--- src/rtl/cr16_pkg.sv ---
// -----------------------------------------------------------------------------
// cr16_pkg
// Shared constants and types for the CR16 multiply unit.
//   mult_state_e : multiplier control FSM encoding (IDLE / RUN / DONE)
//   CR16_WORD    : CR16 data word width
//   MULT_ITERS   : shift-add iterations for one full-width multiply
// -----------------------------------------------------------------------------
package cr16_pkg;

    typedef enum logic [1:0] {
        ST_IDLE = 2'd0,
        ST_RUN  = 2'd1,
        ST_DONE = 2'd2
    } mult_state_e;

    localparam int CR16_WORD  = 16;
    localparam int MULT_ITERS = 16;

endpackage

--- src/rtl/cr16_mult_unit.sv ---
// -----------------------------------------------------------------------------
// cr16_mult_unit
// Sequential WIDTH x WIDTH shift-add multiplier. One Start pulse in IDLE
// launches a multiply; the product appears one cycle-pulse of Done later and
// is held until the next multiply completes. The low product word feeds
// input 3 of the ALU B-operand mux.
//
// Optional feature: define CR16_MULT_SIGNED_EN to honour SignMode (signed
// two's-complement multiply via magnitudes and a final negation). Without the
// macro every multiply is unsigned and no negation logic is built.
//
// Ports:
//   Clk         in   rising-edge clock
//   Reset       in   synchronous, active-high reset
//   Start       in   launch request, sampled only in IDLE
//   SignMode    in   1 = signed multiply (only with CR16_MULT_SIGNED_EN)
//   OpA         in   multiplicand (Rsrc)
//   OpB         in   multiplier (Rdest)
//   Busy        out  high whenever the FSM is not in IDLE
//   Done        out  one-cycle pulse, product valid
//   ALUB_input3 out  product[WIDTH-1:0]
//   MultHi      out  product[2*WIDTH-1:WIDTH]
// -----------------------------------------------------------------------------
module cr16_mult_unit
    import cr16_pkg::*;
#(
    parameter int WIDTH = CR16_WORD
) (
    input  logic             Clk,
    input  logic             Reset,
    input  logic             Start,
    input  logic             SignMode,
    input  logic [WIDTH-1:0] OpA,
    input  logic [WIDTH-1:0] OpB,
    output logic             Busy,
    output logic             Done,
    output logic [WIDTH-1:0] ALUB_input3,
    output logic [WIDTH-1:0] MultHi
);

    // One iteration per multiplier bit; the counter must also be able to
    // hold the terminal value ITERS, which marks "all iterations done".
    localparam int ITERS = WIDTH;
    localparam int CNT_W = $clog2(ITERS + 1);

    mult_state_e        state_q, state_d;
    logic [CNT_W-1:0]   count_q;
    logic [2*WIDTH-1:0] acc_q;
    logic [WIDTH-1:0]   mcand_q;
    logic [WIDTH-1:0]   mplier_q;
    logic [WIDTH-1:0]   lo_q;
    logic [WIDTH-1:0]   hi_q;

    logic               iter_done;
    logic [WIDTH:0]     partial;      // carry bit + upper accumulator half
    logic [2*WIDTH-1:0] acc_shift;
    logic [WIDTH-1:0]   a_mag;
    logic [WIDTH-1:0]   b_mag;
    logic [2*WIDTH-1:0] product;

    assign iter_done = (count_q == CNT_W'(ITERS));

    // -------------------------------------------------------------------------
    // Operand conditioning and final product correction
    // -------------------------------------------------------------------------
`ifdef CR16_MULT_SIGNED_EN
    logic a_neg;
    logic b_neg;
    logic neg_q;

    assign a_neg   = SignMode & OpA[WIDTH-1];
    assign b_neg   = SignMode & OpB[WIDTH-1];
    // The most negative value maps onto itself, which is still the correct
    // unsigned magnitude 2^(WIDTH-1).
    assign a_mag   = a_neg ? (~OpA + 1'b1) : OpA;
    assign b_mag   = b_neg ? (~OpB + 1'b1) : OpB;
    assign product = neg_q ? (~acc_q + 1'b1) : acc_q;

    always_ff @(posedge Clk) begin
        if (Reset) begin
            neg_q <= 1'b0;
        end else if (state_q == ST_IDLE && Start) begin
            neg_q <= a_neg ^ b_neg;
        end
    end
`else
    logic unused_sign_mode;

    assign unused_sign_mode = SignMode;
    assign a_mag            = OpA;
    assign b_mag            = OpB;
    assign product          = acc_q;
`endif

    // -------------------------------------------------------------------------
    // Control FSM
    // -------------------------------------------------------------------------
    always_ff @(posedge Clk) begin
        // NOTE: sequential state is updated with non-blocking assignments so
        // every register samples pre-edge values regardless of block order.
        if (Reset) begin
            state_q <= ST_IDLE;
        end else begin
            state_q <= state_d;
        end
    end

    always_comb begin
        // NOTE: default first so every path assigns state_d and no latch is
        // inferred.
        state_d = state_q;
        unique case (state_q)
            ST_IDLE: if (Start)     state_d = ST_RUN;
            ST_RUN:  if (iter_done) state_d = ST_DONE;
            ST_DONE:                state_d = ST_IDLE;
            default:                state_d = ST_IDLE;
        endcase
    end

    // -------------------------------------------------------------------------
    // Shift-add datapath
    // -------------------------------------------------------------------------
    always_comb begin
        partial = {1'b0, acc_q[2*WIDTH-1:WIDTH]};
        if (mplier_q[0]) begin
            partial = partial + {1'b0, mcand_q};
        end
    end

    // {carry, upper, lower} shifted right by one; the carry lands in the MSB.
    assign acc_shift = {partial, acc_q[WIDTH-1:1]};

    always_ff @(posedge Clk) begin
        if (Reset) begin
            count_q  <= '0;
            acc_q    <= '0;
            mcand_q  <= '0;
            mplier_q <= '0;
            lo_q     <= '0;
            hi_q     <= '0;
        end else begin
            unique case (state_q)
                ST_IDLE: begin
                    if (Start) begin
                        mcand_q  <= a_mag;
                        mplier_q <= b_mag;
                        acc_q    <= '0;
                        count_q  <= '0;
                    end
                end
                ST_RUN: begin
                    if (iter_done) begin
                        // Product is captured on the edge that enters DONE,
                        // so it is visible in the same cycle as Done.
                        lo_q <= product[WIDTH-1:0];
                        hi_q <= product[2*WIDTH-1:WIDTH];
                    end else begin
                        acc_q    <= acc_shift;
                        mplier_q <= mplier_q >> 1;
                        count_q  <= count_q + 1'b1;
                    end
                end
                default: ;
            endcase
        end
    end

    assign Busy        = (state_q != ST_IDLE);
    assign Done        = (state_q == ST_DONE);
    assign ALUB_input3 = lo_q;
    assign MultHi      = hi_q;

endmodule

--- config.mk ---
export PLATFORM = ihp-sg13g2
export DESIGN_NAME = cr16_mult_unit
export DESIGN_NICKNAME = d
export VERILOG_FILES = /design/src/rtl/cr16_pkg.sv /design/src/rtl/cr16_mult_unit.sv
export SDC_FILE = /design/constraint.sdc
export NUM_CORES = 1
export LEC_CHECK = 0
export BUFFER_PORTS_ARGS = -buffer_cell sg13g2_buf_2
export CAP_MARGIN = 20
export CELL_PAD_IN_SITES_DETAIL_PLACEMENT = 1
export CELL_PAD_IN_SITES_GLOBAL_PLACEMENT = 2
export CORE_ASPECT_RATIO = 2
export CORE_MARGIN = 20
export CORE_UTILIZATION = 42
export CTS_BUF_LIST = sg13g2_buf_8
export DETAILED_ROUTE_END_ITERATION = 16
export GPL_ROUTABILITY_DRIVEN = 0
export MAX_ROUTING_LAYER = Metal4
export PLACE_DENSITY = 0.95
export SKIP_CTS_REPAIR_TIMING = 1
export SYNTH_ARGS = -nofsm -noshare
export SYNTH_HDL_FRONTEND = slang
export SYNTH_SLANG_ARGS = --single-unit
--- constraint.sdc ---
create_clock -name Clk -period 3.9 [get_ports Clk]
set_clock_uncertainty 0.05 [all_clocks]
set_input_delay 0.195 -clock Clk [delete_from_list [all_inputs] [get_ports Clk]]
set_output_delay 0.195 -clock Clk [all_outputs]
set_load 0.005 [all_outputs]
==> flow_summary.toml, run 1 <==
[run_status]
outcome = "complete, but fails checks"
failed_checks = "max-fanout violations"

[grt]
first_global_vias = 4936
antenna_found_initial = 0
grt_overflow = 0
grt_max_degree = 17
track_usage_pct = 10.9
grt_pass1_wl_um = 33900

[timing]
whs_ns = 0.0811
fin_tns_setup_ns = 0
max_slew_margin_pct = 86.2
hold_viol_final = 0
period_needed_ns = 2.05
worst_slack_ns = 1.85
worst_pin_slew_ns = 0.345
clock.fmax_ghz = 0.488
fanout_violations = 1
slew_violations = 0
min_period_over_period_pct = 52.5
rsz0062_at_grt = "false"
setup_viol = 0

[placed_design]
hpwl_um = 17300
post-place-ws_ns = 1.90
portBuffers = 68

[yosys]
synth_comb_area_leader = "simple AND/OR/NAND/NOR gates"
synth_xor_area_share_pct = 2.60
synth_compound_area_share_pct = 15.2
synth_cell_types = 33
synth_seq_cells = 103
seq_area_frac_synth_pct = 50.2
muxShareOfSynthArea_pct = 0.181
avgSynthCellArea_um2 = 15.0
synth_area_um2 = 10000
yosys.area_share.simple_pct = 25.4
syn_inst = 671
ys_warn_count = 1

[cts]
cts.clk_slew.worst_paths_ns = 0.03
cts_buffer_depth = 2
clock-sinks = 103
cts_root_buf = "buf_8"
htreeDepth = 4
clk_latency_ns = 0.24
cts_tree = "built"
numCtsBuffers = 17

[cells_and_area]
fillers = 1699
most-common-layout-cells = "175 x nand2_1, 119 x a21oi_1, 103 x dfrbpq_1, 103 x tiehi, 68 x buf_2"
final_layout_size_suffix_gt1_share_pct = 10.5
fin_nets = 894
area_growth_pct = 16.5
final_common_cell = "nand2_1"
utilization_pct = 49.8
antenna_cells = 0

[worst_setup_path]
crit_chain = "nor4_1 > a21oi_1 > nor2_1 > buf_1 > buf_1 > buf_1 > buf_1 > a21oi_1 > a21oi_1 > nor2_1"
worst-path-buf-inv = 4
critPathLaunchType = "flip-flop"
worst_setup_path_end_kind = "flip-flop"
critical_path.top_delay_family = "buffers and inverters"
path_common_cell = "buf_1"
critPathSlowestCell = "nor4_1"
required_ns = 3.96
critical_path_class = "flip-flop to flip-flop"
cpPeakStageDelay_ns = 0.29
critPathMaxFanout = 8
arrival_ns = 2.11

[power]
switching_share_pct = 17.2
power_frac_comb_pct = 6.2
p_switching_w = 0.000381
power.share.clock_pct = 27.0
ir_worst_vdd_uv = 4680
seqPwrFrac_pct = 66.8
p_per_area_nw_per_um2 = 189
p_int_w = 0.00183
leakage_nw = 691

[die]
core_area_um2 = 23500
die_area_um2 = 38600
die_h_um = 259
tap_cells = 0
num_rows = 57
initial_core_util_pct = 42.8
die_x_um = 149
ios = 70

[routing]
routedLengthmetal2_um = 13300
ant_nets = 0
drtIter0Drc = 261
top_layer = "Metal4"
dr_total_vias = 4892
metal3_length_um = 7400
drc = 0
routed_wl_um = 21300
vias_per_cell = 5.66
first_pass_iters = 5
avgRoutedWirePerCell_um = 24.6
wl_metal4_um = 628

[run]
maxCapViolations = 0

[hold_path]
hold_class = "primary input to flip-flop"
## stage by stage
stage | instance area, µm² | power (W) | std cells
finish | 11700 | 0.00221 | 865
global route | 11700 | 0.00228 | 865
CTS | 11700 | 0.00222 | 865
detailed placement | 11200 | 0.00162 | 839
global placement | 11200 | 0.00162 | 839
floorplan | 10800 | 0.00158 | 773
## final timing paths
path	start	end	slack, ns	cells after the start
worst max-delay path	count_q[1]	mplier_q[2]	1.85	10
worst min-delay path	OpA[13]	mcand_q[13]	0.08	3
worst max register to register	count_q[1]	mplier_q[2]	1.85	10
worst min register to register	MultHi[5]	MultHi[5]	0.24	2
## worst register-to-register path, delay by kind of cell (launching register included)
family,cells,stage delay (ns)
AOI/OAI and AO/OA,3,0.29
buffers and inverters,4,0.79
DFF,1,0.21
and+or+nand+nor,3,0.60
## per-layer routing
metal | GRT usage [%] | up-vias
Metal3 | 9.18 | 112
Metal2 | 23.9 | 2172
Metal5 | - | -
Metal4 | 0 | 0
Metal1 | - | 2608
## power by group through the flow
stage	Sequential [W]	Clock, W	Combinational [W]
3_5_place_dp	0.00149	0	0.000134
3_3_place_gp	0.00149	0	0.000128
5_1_grt	0.00148	0.000650	0.000155
6_report	0.00147	0.000597	0.000136
2_1_floorplan	0.00148	0	0.0000969
4_1_cts	0.00147	0.000609	0.000135
## logic make-up after synthesis
kind of cell    Yosys count
flops                   103
other cells               1
xor+xnor                 18
simple gates            316
buf+inv                  72
compound gates          160
mux                       1
## flip-flops by register name, indices dropped and copies added, names as in the netlist
| name | count |
|---|---|
| ALUB_input3 | 16 |
| MultHi | 16 |
| acc_q | 32 |
| count_q | 5 |
| mcand_q | 16 |
| mplier_q | 16 |
| state_q | 2 |
## cells in the mapped netlist, drive strengths merged
| cell type | number | area [µm²] |
|---|---|---|
| a21o | 8 | 103 |
| a21oi | 119 | 1080 |
| a221oi | 4 | 58.1 |
| a22oi | 10 | 108 |
| and2 | 2 | 18.1 |
| and4 | 1 | 14.5 |
| buf | 58 | 561 |
| dfrbpq | 103 | 5050 |
| inv | 14 | 76.2 |
| mux2 | 1 | 18.1 |
| nand2 | 175 | 1270 |
| nand2b | 6 | 59.9 |
| nand3 | 37 | 336 |
| nand3b | 7 | 88.9 |
| nand4 | 6 | 65.3 |
| nor2 | 45 | 334 |
| nor2b | 4 | 36.3 |
| nor3 | 16 | 152 |
| nor4 | 6 | 65.3 |
| o21ai | 19 | 172 |
| or2 | 8 | 74.4 |
| or3 | 3 | 38.1 |
| tiehi | 1 | 7.26 |
| xnor2 | 13 | 189 |
| xor2 | 5 | 72.6 |
## layout make-up
class | count | area (µm²) | area share (%)
inverters | 14 | 76.2 | 0.651
repair buffers | 124 | 1020 | 8.75
clock buffers | 17 | 401 | 3.43
tie cells | 103 | 748 | 6.39
multi-input cells | 495 | 4350 | 37.2
clock inverters | 9 | 49.0 | 0.419
flip-flops and latches | 103 | 5050 | 43.1
Power figures use the tool's default switching activity.
==> run 2: changes to the inputs <==
CORE_UTILIZATION = 39   (was 42)
PLACE_DENSITY = 0.93   (was 0.95)
clock period = 2 ns   (was 3.9 ns; I/O delays follow)
==> flow_summary.toml, run 2 (synthesized netlist as in run 1, its figures left out) <==
[cells_and_area]
fin_nets = 922
final_layout_size_suffix_gt1_share_pct = 11.4
antenna_cells = 0
final_area_um2 = 12100
most-common-layout-cells = "175 x nand2_1, 119 x a21oi_1, 103 x tiehi"
final_common_cell = "nand2_1"
area_growth_pct = 20.6
fin_cells = 893
largest-register = "acc_q"
largest_register_ff_count = 32

[cts]
numCtsBuffers = 17
clk_latency_ns = 0.24
cts_root_buf = "buf_8"
cts.clk_slew.worst_paths_ns = 0.03
cts_tree = "built"
cts_buffer_depth = 2
clock-sinks = 103
htreeDepth = 4

[die]
ios = 70
core_area_um2 = 25300
num_rows = 59
tap_cells = 0
die_x_um = 153
initial_core_util_pct = 39.8
die_h_um = 267
die_area_um2 = 41000

[timing]
min_period_over_period_pct = 94.8
max_slew_margin_pct = 85.6
fanout_violations = 1
hold_viol_final = 0
setup_viol = 0
worst_slack_ns = 0.104
clock.fmax_ghz = 0.527
period_needed_ns = 1.90
slew_violations = 0
worst_pin_slew_ns = 0.362
whs_ns = 0.0145

[power]
leakage_nw = 777
p_per_area_nw_per_um2 = 358
ir_worst_vdd_uv = 6010
power.total_w = 0.00434

[routing]
routedLengthmetal2_um = 13200
vias_per_cell = 5.70
ant_nets = 0
drtIter0Drc = 248
dr_total_vias = 5089
drc = 0
wl_metal4_um = 800
avgRoutedWirePerCell_um = 24.4
first_pass_iters = 4
routed_wl_um = 21800
metal3_length_um = 7740

[worst_setup_path]
critPathLaunchType = "flip-flop"
required_ns = 2.07
critical_path_class = "flip-flop to flip-flop"
worst_setup_path_end_kind = "flip-flop"
critPathMaxFanout = 6
arrival_ns = 1.97

[placed_design]
portBuffers = 68
placed_area_um2 = 11400
hpwl_um = 17200
dp_cells = 850
post-place-ws_ns = 0.103

[run]
maxCapViolations = 0

[grt]
track_usage_pct = 10.2
antenna_found_initial = 0
grt_pass1_wl_um = 34500
grt_overflow = 0
first_global_vias = 5192
grt_max_degree = 17

[hold_path]
hold_class = "primary input to flip-flop"

[run_status]
failed_checks = "max-fanout violations"
outcome = "complete, but fails checks"
[run 2: area by class of cell]
type	count	area [µm²]
Clock buffer	17	401
Clock inverter	9	49.0
Fill cell	1855	13200
Inverter	14	76.2
Multi-Input combinational cell	495	4380
Sequential cell	103	5050
Tie cell	103	748
Timing Repair Buffer	152	1410
[run 2: final timing paths]
kind	slack (ns)	startpoint	end	cells after the start
setup / recovery	0.10	acc_q[19]	acc_q[29]	10
hold / removal	0.01	OpA[1]	mcand_q[1]	3
setup reg to reg	0.10	acc_q[19]	acc_q[29]	10
hold reg to reg	0.25	ALUB_input3[11]	ALUB_input3[11]	2
[run 2: worst max-delay path: stages, from the launching register on]
cell      delay [ns]
dfrbpq_1        0.23
a22oi_1         0.17
o21ai_1         0.09
a21o_2          0.16
a221oi_1        0.25
nor4_1          0.12
nor3_2          0.19
a21o_1          0.12
nand4_1         0.14
mux2_1          0.15
or2_1           0.10
[run 2: metal layers]
layer | part of all wire [%] | up-vias | GRT usage (%)
Metal1 | - | 2670 | -
Metal4 | 3.7 | 0 | 0.165
Metal2 | 61 | 2293 | 21.5
Metal3 | 36 | 126 | 9.21
Metal5 | 0 | - | -
[run 2: per-stage QoR]
stage / setup TNS (ns) / util, %
after floorplan: 0 / -
after global placement: 0 / 45.0
after detailed placement: 0 / 45.0
after CTS: 0 / 46.8
after global routing: -0.0365 / 47.9
final: 0 / 47.9
[run 2: where the power goes]
group / internal, W / total [W] / switching [W]
combinational: 0.000103 / 0.000294 / 0.000190
sequential: 0.00285 / 0.00288 / 0.0000307
clock: 0.000634 / 0.00117 / 0.000532
==> run 3: changes to the inputs <==
PLACE_DENSITY = unset   (was 0.93)
PLACE_DENSITY_LB_ADDON = 0.1   (was unset)
==> flow_summary.toml, run 3 (synthesized netlist as in run 1, its figures left out) <==
[timing]
fin_tns_setup_ns = 0
rsz0062_at_grt = "true"
slew_violations = 0
min_period_over_period_pct = 95.1
setup_viol = 0
clock.fmax_ghz = 0.525
period_needed_ns = 1.90
worst_pin_slew_ns = 0.430
max_slew_margin_pct = 82.9
hold_viol_final = 0
fanout_violations = 1

[cts]
cts_buffer_depth = 2
clock-sinks = 103
cts.clk_slew.worst_paths_ns = 0.04
htreeDepth = 4
clk_latency_ns = 0.23
numCtsBuffers = 17
cts_tree = "built"
cts_root_buf = "buf_8"

[power]
p_per_area_nw_per_um2 = 358
power.total_w = 0.00434
ir_worst_vdd_uv = 6740
leakage_nw = 782

[hold_path]
hold_class = "primary input to flip-flop"
hp-start = "OpB[9]"

[cells_and_area]
antenna_cells = 0
final_common_cell = "nand2_1"
area_growth_pct = 20.5
largest_register_ff_count = 32
largest-register = "acc_q"
most-common-layout-cells = "175 x nand2_1, 119 x a21oi_1, 103 x dfrbpq_1, 103 x tiehi, 70 x buf_2"
fin_nets = 926
final_layout_size_suffix_gt1_share_pct = 10.5

[die]
ios = 70
die_x_um = 153
tap_cells = 0
die_area_um2 = 41000
initial_core_util_pct = 39.8
die_h_um = 267
num_rows = 59
core_area_um2 = 25300

[grt]
antenna_found_initial = 0
first_global_vias = 5203
grt_overflow = 0
grt_max_degree = 17
grt_pass1_wl_um = 35400
track_usage_pct = 10.5

[worst_setup_path]
crit_chain = "a22oi_1 > o21ai_1 > a21o_2 > a221oi_1 > nor4_1 > nor3_2 > buf_1 > nand3_1 > nand4_1 > mux2_1 > or2_1"
worst_setup_path_end_kind = "flip-flop"
critPathLaunch = "acc_q[20]"
reg2reg_from = "acc_q[20]"
critPathLaunchType = "flip-flop"
cpPeakStageDelay_ns = 0.23
critical_path.top_delay_family = "compound AO/OA/AOI/OAI gates"
worst-path-buf-inv = 1
critPathMaxFanout = 6
required_ns = 2.07
ff2ff_setup_slack_ns = 0.1
critical_path_class = "flip-flop to flip-flop"
critPathSlowestCell = "dfrbpq_1"
arrival_ns = 1.97

[run]
maxCapViolations = 0

[routing]
drtIter0Drc = 189
ant_nets = 0
vias_per_cell = 5.59
drc = 0
first_pass_iters = 4
avgRoutedWirePerCell_um = 24.8
routed_wl_um = 22200
dr_total_vias = 5012

[placed_design]
portBuffers = 68
hpwl_um = 17500

[run_status]
failed_checks = "max-fanout violations"
outcome = "complete, but fails checks"
[run 3: cell count changes in the layout (fill, tap and decap cells not counted)]
cell           delta
buf_1             +6
dlygate4sd3_1     +3
buf_8             -2
buf_4             -1
buf_2             -2
nor3_1            +2
nor3_2            -2
dfrbpq_1          +1
dfrbpq_2          -1
[run 3: report_power, final]
group / switching (W) / internal [W] / total [W]
Sequential: 0.0000307 / 0.00284 / 0.00288
Clock: 0.000536 / 0.000634 / 0.00117
Combinational: 0.000187 / 0.000105 / 0.000292
[run 3: through the flow]
| stage | hold slack, ns | util [%] | worst slack (ns) | instances | instance area [µm²] |
|---|---|---|---|---|---|
| after global routing | 0.0515 | 47.9 | -0.0338 | 897 | 12100 |
| after CTS | -0.0372 | 46.7 | 0.114 | 877 | 11800 |
| after detailed placement | 0.228 | 44.9 | 0.126 | 851 | 11300 |
| final | 0.0718 | 47.9 | 0.0970 | 897 | 12100 |
| after global placement | 0.223 | 44.9 | 0.172 | 851 | 11300 |
| after floorplan | 0.156 | - | 0.353 | 773 | 10800 |
[run 3: metal layers]
layer / up-vias / part of all wire (%) / GRT usage (%) / wire, µm
Metal5: - / 0 / - / 0
Metal4: 0 / 2.4 / 0.132 / 534
Metal3: 71 / 37 / 9.76 / 8210
Metal2: 2261 / 61 / 21.8 / 13500
Metal1: 2680 / - / - / -
[run 3: tightest hold or removal path: cells and delay by family]
family	cells	cell delay [ns]
compound gates	2	0.10
buf+inv	1	0.06
simple gates	2	0.06
[run 3: cell type report]
cell class,instances,area (µm²)
clock buffers,17,401
clock inverters,9,49.0
fillers,1845,13200
inverters,14,76.2
multi-input cells,495,4370
flip-flops and latches,103,5050
tie cells,103,748
repair buffers,156,1420
[run 3: worst paths after layout]
path	endpoint	cells after the start
max	acc_q[29]	11
min	mplier_q[9]	5
min reg2reg	MultHi[7]	2
max reg2reg	acc_q[29]	11
